[config.mk]
export PLATFORM = ihp-sg13g2
export DESIGN_NAME = pulse_stretcher
export DESIGN_NICKNAME = d
export VERILOG_FILES = /design/src/rtl/pulse_stretcher.sv
export SDC_FILE = /design/constraint.sdc
export NUM_CORES = 1
export LEC_CHECK = 0
export BUFFER_PORTS_ARGS = -buffer_cell sg13g2_buf_2
export CAP_MARGIN = 20
export CORE_AREA = 17 17 111 114
export CTS_BUF_LIST = sg13g2_buf_4 sg13g2_buf_8
export DETAILED_ROUTE_END_ITERATION = 12
export DIE_AREA = 0 0 128 131
export GPL_ROUTABILITY_DRIVEN = 0
export PLACE_DENSITY = 0.55
export SLEW_MARGIN = 20
export SYNTH_ARGS = -nofsm -noshare
export SYNTH_HDL_FRONTEND = slang
export SYNTH_SLANG_ARGS = --single-unit
[constraint.sdc]
create_clock -name CLK -period 1.77 [get_ports CLK]
set_clock_uncertainty 0.2 [all_clocks]
set_input_delay 0.354 -clock CLK [delete_from_list [all_inputs] [get_ports CLK]]
set_output_delay 0.354 -clock CLK [all_outputs]
set_load 0.005 [all_outputs]
[src/rtl/pulse_stretcher.sv]
// Stretches a one-cycle trigger into an OUT level held for LEN cycles, with
// optional retrigger, a forced-low gap after each pulse, abort and a DONE strobe.
module pulse_stretcher #(
    parameter int CNT_W     = 16,
    parameter bit RETRIGGER = 1'b0,
    parameter int MIN_GAP   = 0
) (
    input  logic             CLK,
    input  logic             RST,
    input  logic             TRIG,
    input  logic [CNT_W-1:0] LEN,
    input  logic             ABORT,
    output logic             OUT,
    output logic             BUSY,
    output logic             DONE
);

    localparam int GAP_W = (MIN_GAP > 1) ? $clog2(MIN_GAP) : 1;
    localparam logic [GAP_W-1:0] GAP_INIT = GAP_W'((MIN_GAP > 0) ? (MIN_GAP - 1) : 0);

    typedef enum logic [1:0] {
        S_IDLE   = 2'd0,
        S_ACTIVE = 2'd1,
        S_GAP    = 2'd2
    } state_t;

    state_t           state_q, state_d;
    logic [CNT_W-1:0] cnt_q, cnt_d;
    logic [GAP_W-1:0] gap_q, gap_d;
    logic             out_q, out_d;
    logic             busy_q, busy_d;
    logic             done_q, done_d;
    logic             trig_ok_s;

    assign trig_ok_s = TRIG && (LEN != {CNT_W{1'b0}});

    // Next-state and next-output computation
    always_comb begin
        state_d = state_q;
        cnt_d   = cnt_q;
        gap_d   = gap_q;
        out_d   = out_q;
        busy_d  = busy_q;
        done_d  = 1'b0;
        case (state_q)
            S_IDLE: begin
                if (!ABORT && trig_ok_s) begin
                    state_d = S_ACTIVE;
                    cnt_d   = LEN - {{(CNT_W-1){1'b0}}, 1'b1};
                    out_d   = 1'b1;
                    busy_d  = 1'b1;
                end else begin
                    state_d = S_IDLE;
                    out_d   = 1'b0;
                    busy_d  = 1'b0;
                end
            end
            S_ACTIVE: begin
                if (ABORT) begin
                    state_d = S_IDLE;
                    cnt_d   = {CNT_W{1'b0}};
                    gap_d   = {GAP_W{1'b0}};
                    out_d   = 1'b0;
                    busy_d  = 1'b0;
                end else if (RETRIGGER && trig_ok_s) begin
                    cnt_d   = LEN - {{(CNT_W-1){1'b0}}, 1'b1};
                    out_d   = 1'b1;
                    busy_d  = 1'b1;
                end else if (cnt_q == {CNT_W{1'b0}}) begin
                    out_d   = 1'b0;
                    done_d  = 1'b1;
                    if (MIN_GAP > 0) begin
                        state_d = S_GAP;
                        gap_d   = GAP_INIT;
                        busy_d  = 1'b1;
                    end else begin
                        state_d = S_IDLE;
                        busy_d  = 1'b0;
                    end
                end else begin
                    cnt_d   = cnt_q - {{(CNT_W-1){1'b0}}, 1'b1};
                end
            end
            S_GAP: begin
                // The last gap cycle may already launch the next pulse, so the
                // low time is exactly MIN_GAP cycles counting the DONE cycle.
                if (ABORT) begin
                    state_d = S_IDLE;
                    gap_d   = {GAP_W{1'b0}};
                    out_d   = 1'b0;
                    busy_d  = 1'b0;
                end else if (gap_q == {GAP_W{1'b0}}) begin
                    if (trig_ok_s) begin
                        state_d = S_ACTIVE;
                        cnt_d   = LEN - {{(CNT_W-1){1'b0}}, 1'b1};
                        out_d   = 1'b1;
                        busy_d  = 1'b1;
                    end else begin
                        state_d = S_IDLE;
                        out_d   = 1'b0;
                        busy_d  = 1'b0;
                    end
                end else begin
                    gap_d   = gap_q - {{(GAP_W-1){1'b0}}, 1'b1};
                    out_d   = 1'b0;
                    busy_d  = 1'b1;
                end
            end
            default: begin
                state_d = S_IDLE;
                cnt_d   = {CNT_W{1'b0}};
                gap_d   = {GAP_W{1'b0}};
                out_d   = 1'b0;
                busy_d  = 1'b0;
            end
        endcase
    end

    // State and output registers with asynchronous reset
    always_ff @(posedge CLK or posedge RST) begin
        if (RST) begin
            state_q <= S_IDLE;
            cnt_q   <= {CNT_W{1'b0}};
            gap_q   <= {GAP_W{1'b0}};
            out_q   <= 1'b0;
            busy_q  <= 1'b0;
            done_q  <= 1'b0;
        end else begin
            state_q <= state_d;
            cnt_q   <= cnt_d;
            gap_q   <= gap_d;
            out_q   <= out_d;
            busy_q  <= busy_d;
            done_q  <= done_d;
        end
    end

    assign OUT  = out_q;
    assign BUSY = busy_q;
    assign DONE = done_q;

endmodule

[ihp-sg13g2_excerpts/config.mk]
# Excerpt of ihp-sg13g2/config.mk
# The design's config.mk overrides what is set with ?=.
export DONT_USE_CELLS += \
sg13g2_lgcp_1 \
sg13g2_sighold \
sg13g2_slgcp_1 \
sg13g2_dfrbp_2
export IO_PLACER_V ?= Metal2
export IO_PLACER_H ?= Metal3
export CORE_MARGIN ?= 17.5
export PLACE_DENSITY ?= 0.65
export MIN_ROUTING_LAYER    ?= Metal2
export MAX_ROUTING_LAYER    ?= Metal5
[ihp-sg13g2_excerpts/tech.lef]
# Excerpt of ihp-sg13g2/lef/sg13g2_tech.lef
LAYER Metal1
  TYPE ROUTING ;
  DIRECTION HORIZONTAL ;
  PITCH 0.42 ;
  WIDTH 0.16 ;
END Metal1
LAYER Metal2
  TYPE ROUTING ;
  DIRECTION VERTICAL ;
  PITCH 0.48 ;
  WIDTH 0.20 ;
END Metal2
LAYER Metal3
  TYPE ROUTING ;
  DIRECTION HORIZONTAL ;
  PITCH 0.42 ;
  WIDTH 0.20 ;
END Metal3
LAYER Metal4
  TYPE ROUTING ;
  DIRECTION VERTICAL ;
  PITCH 0.48 ;
  WIDTH 0.20 ;
END Metal4
LAYER Metal5
  TYPE ROUTING ;
  DIRECTION HORIZONTAL ;
  PITCH 0.42 ;
  WIDTH 0.20 ;
END Metal5
# Excerpt of ihp-sg13g2/lef/sg13g2_stdcell.lef
SITE CoreSite
  CLASS CORE ;
  SIZE 0.48 BY 3.78 ;
END CoreSite
[ihp-sg13g2_excerpts/setRC.tcl]
# Excerpt of ihp-sg13g2/setRC.tcl
# Resistance in kohm and capacitance in pF, per um of wire. Final timing uses extracted values instead.
set_layer_rc -layer Metal2 -resistance 2.53519E-03 -capacitance 1.69121E-04
set_layer_rc -layer Metal3 -resistance 1.54329E-03 -capacitance 1.82832E-04
set_layer_rc -layer Metal4 -resistance 6.31424E-04 -capacitance 1.66454E-04
set_layer_rc -layer Metal5 -resistance 6.84051E-04 -capacitance 8.57431E-05
set_wire_rc -signal -resistance 2.07259E-03 -capacitance 1.73072E-04
set_wire_rc -clock -resistance 2.48603E-03 -capacitance 1.44812E-04
[ihp-sg13g2_excerpts/cells.lib]
/* Excerpt of the cell library that the flow read, with its values unchanged. It holds, for a
   selection of cell families, the type with the most instances after synthesis (run 1). Some cells
   of the worst setup path after synthesis (run 1) are included. Delay tables are given for some
   arcs of that path, cut to the rows and columns near its slews and loads. Where several tables fit
   an arc's edges, the slowest sets its delay; tables that set no delay on this path are left out.
   Further tables are examples, with their first few index points only. Everything else is left out.
   */
/* ihp-sg13g2/lib/sg13g2_stdcell_typ_1p20V_25C.lib */
library (sg13g2_stdcell_typ_1p20V_25C) {
  delay_model : table_lookup;
  capacitive_load_unit (1,pf);
  leakage_power_unit : "1pW";
  time_unit : "1ns";
  voltage_unit : "1V";
  input_threshold_pct_fall : 50;
  input_threshold_pct_rise : 50;
  nom_temperature : 25;
  nom_voltage : 1.2;
  output_threshold_pct_fall : 50;
  output_threshold_pct_rise : 50;
  slew_lower_threshold_pct_fall : 20;
  slew_lower_threshold_pct_rise : 20;
  slew_upper_threshold_pct_fall : 80;
  slew_upper_threshold_pct_rise : 80;
  operating_conditions (sg13g2_stdcell_typ_1p20V_25C) {
    process : 1;
    temperature : 25;
    voltage : 1.2;
  }
  lu_table_template (TIMING_DELAY_7x7ds1) {
    variable_1 : input_net_transition;
    variable_2 : total_output_net_capacitance;
  }
  power_lut_template (passive_POWER_7x1ds1) {
    variable_1 : input_transition_time;
  }
  cell (sg13g2_buf_8) {
    area : 23.5872;
    pin (X) {
      direction : "output";
      function : "A";
      max_capacitance : 2.4;
      timing () {
        related_pin : "A";
        timing_sense : positive_unate;
        timing_type : combinational;
        cell_rise (TIMING_DELAY_7x7ds1) {
          index_1 ("0.0186, 0.0966");
          index_2 ("0.001, 0.1872, 0.312");
          values ( \
            "0.0558704, 0.128711, 0.172578", \
            "0.0936785, 0.167695, 0.211413" \
          );
        }
      }
    }
    pin (A) {
      direction : "input";
      capacitance : 0.00856578;
      rise_capacitance : 0.00870885;
      fall_capacitance : 0.00842272;
    }
  }
  cell (sg13g2_dfrbpq_1) {
    area : 48.9888;
    cell_leakage_power : 510.516;
    pin (Q) {
      direction : "output";
      function : "IQ";
      max_capacitance : 0.3;
    }
    pin (CLK) {
      direction : "input";
      capacitance : 0.00276968;
      rise_capacitance : 0.00296935;
      fall_capacitance : 0.00253673;
      internal_power () {
        rise_power (passive_POWER_7x1ds1) {
          index_1 ("0.0186, 0.0966");
          values ( \
            "0.0110468, 0.0106605" \
          );
        }
      }
    }
    pin (D) {
      direction : "input";
      capacitance : 0.00141962;
      rise_capacitance : 0.00140953;
      fall_capacitance : 0.00142972;
    }
    pin (RESET_B) {
      direction : "input";
      capacitance : 0.00508666;
      rise_capacitance : 0.00509659;
      fall_capacitance : 0.00507838;
    }
    ff (IQ,IQN) {
      clear : "RESET_B'";
      clocked_on : "CLK";
      next_state : "D";
    }
  }
  cell (sg13g2_mux2_2) {
    area : 19.9584;
    pin (X) {
      direction : "output";
      function : "(!S*A0)+(S*A1)";
      max_capacitance : 0.6;
      timing () {
        related_pin : "S";
        timing_sense : negative_unate;
        timing_type : combinational;
        when : "(A0 * !A1)";
        cell_fall (TIMING_DELAY_7x7ds1) {
          index_1 ("0.0186, 0.0966");
          index_2 ("0.001, 0.0468");
          values ( \
            "0.15996, 0.238554", \
            "0.193317, 0.272163" \
          );
        }
      }
    }
    pin (A0) {
      direction : "input";
      capacitance : 0.00277208;
      rise_capacitance : 0.00281155;
      fall_capacitance : 0.0027326;
    }
    pin (A1) {
      direction : "input";
      capacitance : 0.00287527;
      rise_capacitance : 0.00291488;
      fall_capacitance : 0.00283566;
    }
    pin (S) {
      direction : "input";
      capacitance : 0.00504218;
      rise_capacitance : 0.0050886;
      fall_capacitance : 0.00499575;
    }
  }
  cell (sg13g2_nand3b_1) {
    area : 12.7008;
    pin (Y) {
      direction : "output";
      function : "!(!A_N*B*C)";
      max_capacitance : 0.3;
      timing () {
        related_pin : "B";
        timing_sense : negative_unate;
        timing_type : combinational;
        cell_fall (TIMING_DELAY_7x7ds1) {
          index_1 ("0.0966, 0.174");
          index_2 ("0.001, 0.0234");
          values ( \
            "0.0810279, 0.225939", \
            "0.0980159, 0.25704" \
          );
        }
      }
    }
    pin (A_N) {
      direction : "input";
      capacitance : 0.00222256;
      rise_capacitance : 0.00225252;
      fall_capacitance : 0.00219259;
    }
    pin (B) {
      direction : "input";
      capacitance : 0.00297309;
      rise_capacitance : 0.00307879;
      fall_capacitance : 0.00286738;
    }
    pin (C) {
      direction : "input";
      capacitance : 0.00298984;
      rise_capacitance : 0.00311115;
      fall_capacitance : 0.00286853;
    }
  }
  cell (sg13g2_nor2_1) {
    area : 7.2576;
    cell_leakage_power : 82.9235;
    pin (Y) {
      direction : "output";
      function : "!(A+B)";
      max_capacitance : 0.3;
    }
    pin (A) {
      direction : "input";
      capacitance : 0.00304068;
      rise_capacitance : 0.00301218;
      fall_capacitance : 0.00306918;
    }
    pin (B) {
      direction : "input";
      capacitance : 0.00291906;
      rise_capacitance : 0.00299277;
      fall_capacitance : 0.00284534;
    }
  }
  cell (sg13g2_nor4_2) {
    area : 21.7728;
    pin (Y) {
      direction : "output";
      function : "!(A+B+C+D)";
      max_capacitance : 0.6;
      timing () {
        related_pin : "D";
        timing_sense : negative_unate;
        timing_type : combinational;
        cell_rise (TIMING_DELAY_7x7ds1) {
          index_1 ("0.0186, 0.0966, 0.174");
          index_2 ("0.001, 0.0468, 0.078");
          values ( \
            "0.0622659, 0.339914, 0.524625", \
            "0.0865372, 0.365531, 0.550956", \
            "0.10441, 0.392836, 0.578081" \
          );
        }
      }
    }
    pin (A) {
      direction : "input";
      capacitance : 0.00575888;
      rise_capacitance : 0.00569235;
      fall_capacitance : 0.0058254;
    }
    pin (B) {
      direction : "input";
      capacitance : 0.00571716;
      rise_capacitance : 0.00569981;
      fall_capacitance : 0.0057345;
    }
    pin (C) {
      direction : "input";
      capacitance : 0.00567206;
      rise_capacitance : 0.00570015;
      fall_capacitance : 0.00564397;
    }
    pin (D) {
      direction : "input";
      capacitance : 0.00553397;
      rise_capacitance : 0.00571868;
      fall_capacitance : 0.00534926;
    }
  }
  cell (sg13g2_o21ai_1) {
    area : 9.072;
    cell_leakage_power : 126.64;
    pin (Y) {
      direction : "output";
      function : "!((A1+A2)*B1)";
      max_capacitance : 0.3;
    }
    pin (A1) {
      direction : "input";
      capacitance : 0.00337155;
      rise_capacitance : 0.00346418;
      fall_capacitance : 0.00327892;
    }
    pin (A2) {
      direction : "input";
      capacitance : 0.0033406;
      rise_capacitance : 0.00352754;
      fall_capacitance : 0.00315366;
    }
    pin (B1) {
      direction : "input";
      capacitance : 0.00320963;
      rise_capacitance : 0.00329962;
      fall_capacitance : 0.00311964;
    }
  }
}
# After elaboration in Yosys (flattened, before gate mapping)
# Index checks and enable logic that the tools add are counted.
totals:
  out_inout_bits: 3
  inputBits: 20
  wordCells: 60
  regBits: 22
classes:
  bitwise: 1
  n_mux: 31
  eq_ne: 10
  n_addsub: 3
  n_reduce_logical: 9
op_table:
  columns: ["operator", "count"]
  rows:
  - ["16-bit two-way mux", 6]
  - ["16-bit case mux with 3 select lines", 1]
  - ["16-bit by 1-bit subtractor with 16-bit output, second input constant", 2]
  - ["16-bit zero test", 1]
  - ["1-bit two-way mux", 16]
  - ["16-bit nonzero test", 1]
  - ["2-bit != test, second input constant", 5]
  - ["3-bit != test, second input constant", 3]
  - ["1-bit case mux with 3 select lines", 3]
  - ["2-bit two-way mux", 4]
  - ["2-bit case mux with 3 select lines", 1]
  - ["5-bit AND reduction", 1]
  - ["2-bit AND reduction", 2]
  - ["2-bit by 1-bit == test with 1-bit output, second input constant", 1]
  - ["2-bit == test, second input constant", 1]
  - ["1-bit logical AND", 2]
  - ["2-bit zero test", 1]
  - ["1-bit zero test", 1]
  - ["1-bit NOT", 1]
  - ["1-bit subtractor, second input constant", 1]

# Longest topological paths before layout
# Gate-level depths: netlist (run 1).
logic_depth:
  ltp_word: 6
  ltp_mapped: 8
  ltp_nobuf: 6

# Worst setup path after synthesis (run 1)
# OpenSTA, ideal clock, no wires.
synth_timing:
  path_type: "input -> register"
  from: "in LEN[0]"
  to: "reg cnt_q[0]"
  arrival_ps: 1303
  path_stages: 7
  path_slack_ps: 143
  path_buffers: 2
  required_time_ps: 1447
  setup_time_ps: 123
  cell_sequence: "or4_2 nor4_2 nand3b_1 nand3_1 buf_8 buf_8 mux2_2"
synth_between:
  elab_chain_len: 5
  word_cells_on_any_way: 12
  classes_between: "add/sub: 1; eq/ne: 2; mux: 5; reduce/logical: 4"
synth_lines:
  columns: ["element", "line_no", "rtl"]
  rows:
  - ["from (decl)", "11", "input logic [CNT_W-1:0] LEN,"]
  - ["16-bit by 1-bit subtractor with 16-bit output / 16-bit nonzero test (equally long branches)", "49, 95, 35", null]
  - ["16-bit two-way mux / 1-bit logical AND (equally long branches)", "93, 35", null]
  - ["16-bit two-way mux / 1-bit logical AND (equally long branches)", "92, 47", null]
  - ["16-bit two-way mux / 2-bit != test (equally long branches)", null, null]
  - ["16-bit case mux with 3 select lines / 5-bit AND reduction (equally long branches)", null, null]
  - ["to (signal assigned)", "123", "cnt_q <= {CNT_W{1'b0}};"]
  - ["to (signal assigned)", "130", "cnt_q <= cnt_d;"]
  - ["to (decl)", "28", "logic [CNT_W-1:0] cnt_q, cnt_d;"]
# Several ways; a longest one is shown, not always the timed one. The select of a mux whose other input is x is not followed.
# A chain may end at the register's enable or synchronous reset.

# Worst setup path after layout (run 1)
layout_timing:
  from: "reg cnt_q[5]"
  to: "reg cnt_q[0]"
layout_between:
  elab_chain_len: 3
layout_lines:
  columns: ["element", "line_no", "rtl"]
  rows:
  - ["16-bit zero test", "69", "end else if (cnt_q == {CNT_W{1'b0}}) begin"]
  - ["3-bit != test (no source line)", null, null]
  - ["5-bit AND reduction (no source line)", null, null]
# No other way between the ends.

# Cells and area after synthesis (run 1), for the excerpt's cell types
synth_cell_usage:
  columns: ["cell_type", "count", "area_um2"]
  rows:
  - ["o21ai_1", 31, 281.2]
  - ["dfrbpq_1", 18, 881.8]
  - ["nor2_1", 12, 87.1]
  - ["nor4_2", 5, 108.9]
  - ["nand3b_1", 3, 38.1]
  - ["buf_8", 2, 47.2]
  - ["mux2_2", 1, 20.0]
  - ["other types (26)", 104, 1035.6]
  - ["all cells", 176, 2499.9]

# Cell delays on the worst setup path before layout (run 1)
# OpenSTA, ideal clock, no wires.
synth_launch:
  path_type: "input -> register"
  port_arrival_ns: 0.3540
synth_path_arcs:
  columns: ["cell_type", "pins", "edge_in_out", "in_slew_ns", "fanout", "load_cap_pF", "cell_delay_ns", "out_arrival_ns"]
  rows:
  - ["or4_2", "A->X", "fall->fall", 0.0000, 6, 0.0183, 0.2652, 0.6192]
  - ["nor4_2", "D->Y", "fall->rise", 0.0779, 2, 0.0062, 0.1121, 0.7313]
  - ["nand3b_1", "B->Y", "rise->fall", 0.1187, 4, 0.0114, 0.1548, 0.8862]
  - ["nand3_1", "A->Y", "fall->rise", 0.1268, 1, 0.0087, 0.0855, 0.9716]
  - ["buf_8", "A->X", "rise->rise", 0.0686, 7, 0.0278, 0.0907, 1.0623]
  - ["buf_8", "A->X", "rise->rise", 0.0295, 10, 0.0360, 0.0749, 1.1372]
  - ["mux2_2", "S->X", "rise->fall", 0.0317, 1, 0.0014, 0.1663, 1.3035]
synth_capture:
  arrival_ns: 1.3035
  required_time_ns: 1.4468
  path_slack_ns: 0.1434

==> results of run 1 <==
cell families (layout without fill, tap and decap cells):
| family | count (synthesis) | after routing | synth area share (%) |
|---|---|---|---|
| AND/OR/NAND/NOR | 78 | 78 | 31.72 |
| AO/OA/AOI/OAI | 54 | 54 | 20.74 |
| flip-flops | 18 | 18 | 35.27 |
| buffers and inverters | 16 | 63 | 6.242 |
| XOR/XNOR | 9 | 9 | 5.226 |
| multiplexers | 1 | 1 | 0.7984 |
metal layers:
layer / routed length [microns] / global-route usage [%]
Metal2: 2466 / 9.856
Metal3: 2552 / 7.787
Metal4: 75 / 0
Metal5: 0 / 0
final timing paths:
path / endpoint / cells past startpoint / startpoint / slack, ns
min reg2reg: cnt_q[13] / 2 / cnt_q[13] / 0.09
min: cnt_q[13] / 2 / cnt_q[13] / 0.09
min in group asynchronous: cnt_q[7] / 2 / RST / 0.32
max reg2reg: cnt_q[0] / 6 / cnt_q[5] / 0.14
max: cnt_q[0] / 6 / cnt_q[5] / 0.14
max in group asynchronous: cnt_q[1] / 3 / RST / 0.74
placed cells by master, fill, tap and decap left out, drive strengths merged, types with 2 or more instances in the layout:
cell    instances
buf            55
a21oi          10
a22oi          10
nor4            8
nand3           9
nor3            9
a21o            3
xor2            5
or4             3
or2             6
nand2b          7
nand2          12
nand3b          3
inv             8
and2            3
o21ai          31
nor2           12
xnor2           4
nor2b           2
dfrbpq         18
state kept, by name, indices dropped and copies added, names as in the netlist:
| register | flops |
|---|---|
| cnt_q | 16 |
| DONE | 1 |
| OUT | 1 |
worst reg2reg max path, stage delays in order, from the launching register on:
cell and delay (ns):
dfrbpq_1 0.21, nor4_1 0.28, and4_2 0.30, nand2_2 0.09
nand3_1 0.10, buf_2 0.14, mux2_2 0.19
power groups by stage:
stage,Clock (uW),Combinational [uW],Sequential (uW)
2_1_floorplan,0,146,657
3_3_place_gp,0,203,668
3_5_place_dp,0,202,667
4_1_cts,215,204,661
5_1_grt,230,231,667
6_report,205,204,661
through the flow:
stage	instance area (sq um)	power [uW]	setup WS (ns)
3_3_place_gp	2805	870.9	-0.02838
3_5_place_dp	2805	869.0	-0.03293
4_1_cts	2889	1079	0.1436
2_1_floorplan	2500	802.5	0.1434
5_1_grt	2889	1129	0.02267
6_report	2889	1071	0.1393
synthesized netlist by cell type, types with 3 or more instances:
library cell   n  area, sq um
a22oi_1       10        108.5
nand3b_1       3        38.10
a21o_1         3        38.10
inv_1          6        32.66
xnor2_1        4        58.06
a21oi_1       10        90.72
nor3_1         8        72.58
nor2_1        12        87.09
nor4_1         3        32.66
dfrbpq_1      18        881.8
xor2_1         5        72.58
buf_1          4        29.03
o21ai_1       31        281.2
and2_1         3        27.22
or2_1          4        36.29
nand3_1        9        81.65
nand2_1       11        79.83
nor4_2         5        108.9
nand2b_1       7        63.50
area by class of cell:
class	count	share of cell area, %
repair buffers	50	14.82
multi-input cells	142	50.63
inverters	6	1.131
flip-flops and latches	18	30.53
clock buffers	5	2.513
clock inverters	2	0.3769
==> results.ini, run 1 <==
[finish]
nets = 243
diodes = 0
fin_cells = 223
fillers = 616
final_util_pct = 32.66
area_growth_syn_to_layout_pct = 15.53
drive_above_1_share_pct = 18.83
regArea_sq_um = 881.8
multiInputGateArea_sq_um = 1462

[timing]
finalMaxSlewViolations = 0
drv_fanout = 0
max_freq_mhz = 613.2
slew_headroom_pct = 88.80
final.period_utilization_pct = 92.13
worstMarginPinSlew_ns = 0.2807
rsz0062_at_grt = no
setup_viol = 0
hold_ws_ns = 0.09307
tns_ns = 0
hold_viol = 0
period_needed_ns = 1.631

[clocking]
cts_resized = 0
cts_tree = built
clkTransAtPathRegs_ns = 0.04
cts_hold_buffers = 0
postCtsSetupBuffers = 0
cts_buffers = 5
htree_levels = 2
clkLatencyLatePin_ns = 0.19
clk_path_buf_depth = 2
cts-root-buf = buf_4
clock_sinks = 18

[global_routing]
globalRouteOverflowTotal = 0
grt_start_max_net_pins = 9
antenna_found_initial = 0
grt_usage_pct = 4.370
grt_pass1_wl_microns = 8301
grt_pass1_vias = 1481

[status]
run_status = finished, final reports clean

[drt]
drt-pass1-iter-count = 4
drt-initial-drc-count = 65
drc = 0
drt-vias-per-instance = 6.197
wl_microns = 5094
wl_per_cell_microns = 22.84
vias = 1382
final_antenna_net_count = 0

[power_and_ir_drop]
internal-power_uw = 820.5
clockPowerShare_pct = 19.2
vdd_drop_max_v = 0.003394
p_seq_share_pct = 61.7
p_comb_share_pct = 19.1
p_leak_uw = 0.3776
p_sw_uw = 249.8
netSwitchingFraction_pct = 23.33
power_density_nw_per_um2 = 370.7

[synth]
seq_area_frac_synth_pct = 35.27
syn_area_sq_um = 2500
ys_ff_latch = 18
syn-num-nets = 196
synthCells = 176
netlist-cell-type-count = 33
avgSynthCellArea_sq_um = 14.21
synth_flop_cell = dfrbpq_1
ys_warn_count = 1

[floorplanning]
die_x_microns = 128
dieHeight_microns = 131
io-pin-count = 23
fp-row-count = 25
nWellTaps = 0
start_util_pct = 28.27
die_area_sq_um = 16770
core-area_sq_um = 8845

[min_path]
min-delay-path-class = reg -> reg

[critical_path]
startpoint_type = register
path_buf_inv = 1
worstPathArrival_ns = 1.50
worst_ep_required_time_ns = 1.64
path_class = reg -> reg
slowest_stage = and4_2
cp_top_family = simple AND/OR/NAND/NOR gates
critPathCaptureType = register
path_cells = nor4_1, and4_2, nand2_2, nand3_1, buf_2, mux2_2
crit_fanout = 7
slowest_delay_ns = 0.30

[job]
maxCapViolCount = 0

[place]
dpl.hpwl_microns = 4098
place_inst = 216
numPortBuffers = 22

Note: power is estimated with default switching activity, not from simulation.
==> run 2, diff against run 1 <==
SETUP_SLACK_MARGIN = 0.15   (was unset)
==> results.ini, run 2 (synthesis results as in run 1) <==
[status]
run_status = finished, final reports clean  ; unchanged

[finish]
area_growth_syn_to_layout_pct = 18.14  ; was 15.53%
final_cell_mix = o21ai_1, buf_2, buf_1  ; was o21ai_1, buf_1, buf_2
nets = 243  ; unchanged
final_common_cell = o21ai_1  ; unchanged
diodes = 0  ; unchanged
regMostFlops = cnt_q  ; unchanged
drive_above_1_share_pct = 20.18  ; was 18.83%
largest_register_ffs = 16  ; unchanged

[clocking]
clock_sinks = 18  ; unchanged
cts_buffers = 5  ; unchanged
htree_levels = 2  ; unchanged
cts_tree = built  ; unchanged
clkTransAtPathRegs_ns = 0.04  ; about the same
cts-root-buf = buf_4  ; unchanged
clkLatencyLatePin_ns = 0.19  ; about the same
cts_hold_buffers = 0  ; unchanged
clk_path_buf_depth = 2  ; unchanged

[drt]
wl_microns = 5141  ; was 5094 microns
drt-pass1-iter-count = 4  ; unchanged
metal2_length_microns = 2550  ; was 2466 microns
drt-vias-per-instance = 6.135  ; was 6.197
wl_metal3_microns = 2486  ; was 2552 microns
dr_wl_metal4_microns = 104  ; was 75 microns
drc = 0  ; unchanged
top_layer = Metal4  ; unchanged
final_antenna_net_count = 0  ; unchanged
wl_per_cell_microns = 23.05  ; was 22.84 microns
drt-initial-drc-count = 89  ; was 65
vias = 1368  ; was 1382

[timing]
hold_ws_ns = 0.09373  ; was 0.09307 ns
max_freq_mhz = 625.9  ; was 613.2 MHz
slew_headroom_pct = 89.37  ; was 88.80%
final.period_utilization_pct = 90.26  ; was 92.13%
tns_ns = 0  ; unchanged
period_needed_ns = 1.598  ; was 1.631 ns
setup_viol = 0  ; unchanged
hold_viol = 0  ; unchanged
finalMaxSlewViolations = 0  ; unchanged
drv_fanout = 0  ; unchanged
worstMarginPinSlew_ns = 0.2664  ; was 0.2807 ns
rsz0062_at_grt = yes  ; was no

[floorplanning]
nWellTaps = 0  ; unchanged
core-area_sq_um = 8845  ; unchanged
die_area_sq_um = 16770  ; unchanged
fp-row-count = 25  ; unchanged
die_x_microns = 128  ; unchanged
start_util_pct = 28.27  ; unchanged
dieHeight_microns = 131  ; unchanged
io-pin-count = 23  ; unchanged

[global_routing]
globalRouteOverflowTotal = 0  ; unchanged
grt_usage_pct = 4.382  ; was 4.370%
grt_start_max_net_pins = 9  ; unchanged
grt_pass1_vias = 1470  ; was 1481
antenna_found_initial = 0  ; unchanged
grt_pass1_wl_microns = 8395  ; was 8301 microns

[power_and_ir_drop]
power_uw = 1080  ; was 1071 uW
power_density_nw_per_um2 = 365.5  ; was 370.7 nW/um^2
vdd_drop_max_v = 0.002787  ; was 0.003394 V
p_leak_uw = 0.3744  ; was 0.3776 uW

[critical_path]
path_class = in -> reg  ; was reg -> reg
crit_fanout = 5  ; was 7
worst_ep_required_time_ns = 1.62  ; was 1.64 ns
worstPathArrival_ns = 1.45  ; was 1.50 ns
startpoint_type = input port  ; was register
critPathCaptureType = register  ; unchanged

[place]
dpl.hpwl_microns = 4166  ; was 4098 microns
numPortBuffers = 22  ; unchanged

[min_path]
min-delay-path-class = reg -> reg  ; unchanged

[job]
maxCapViolCount = 0  ; unchanged

-- run 2: cell count changes in the layout (fill, tap and decap cells not counted) --
cell,delta
buf_1,-2
nor4_1,-1
buf_8,+1
buf_16,+1
nor4_2,+1
-- run 2: final timing paths --
path / startpoint / end / slack [ns] / cells after the start
worst max-delay path: LEN[6] / cnt_q[14] / 0.17 / 8
worst min-delay path: cnt_q[13] / cnt_q[13] / 0.09 / 2
worst max register to register: cnt_q[1] / cnt_q[0] / 0.25 / 6
worst min register to register: cnt_q[13] / cnt_q[13] / 0.09 / 2
max in group asynchronous: RST / cnt_q[1] / 0.79 / 3
min in group asynchronous: RST / cnt_q[12] / 0.28 / 2
-- run 2: cell type report --
class,instances,area [sq um]
clock buffer,5,72.58
sequential,18,881.8
inverter,6,32.66
clock inverter,2,10.89
timing repair buffer,50,482.6
fill,616,5891
multi-input combinational,142,1473
-- run 2: layer usage --
metal	global-route usage, %	up-vias
Metal2	10.02	596
Metal1	-	748
Metal3	7.701	24
Metal4	0	0
Metal5	0	-
-- run 2: stage by stage --
stage | instances | instance area, sq um | worst slack (ns) | util [%]
2_1_floorplan | 176 | 2500 | 0.1434 | -
4_1_cts | 223 | 2890 | 0.1578 | 32.68
6_report | 223 | 2954 | 0.1724 | 33.39
3_3_place_gp | 216 | 2807 | -0.02137 | 31.73
5_1_grt | 223 | 2954 | 0.1046 | 33.39
3_5_place_dp | 216 | 2807 | -0.03323 | 31.73
-- run 2: power by group --
group          internal [uW]  total, uW  switching, uW
Combinational           94.1        212            118
Sequential               627        664           37.0
Clock                    107        204           96.6
Total                    828       1080            252
-- run 2: critical path, stage by stage --
cell	delay [ns]
buf_2	0.07
or4_1	0.22
buf_1	0.08
or4_1	0.27
nor4_2	0.15
xor2_1	0.14
a22oi_1	0.07
o21ai_1	0.11
-- run 2: repair_timing --
action,in CTS,in global routing
gates resized for setup,0,5
setup endpoints to repair,0,14
setup buffers,0,0
hold endpoints to repair,0,0
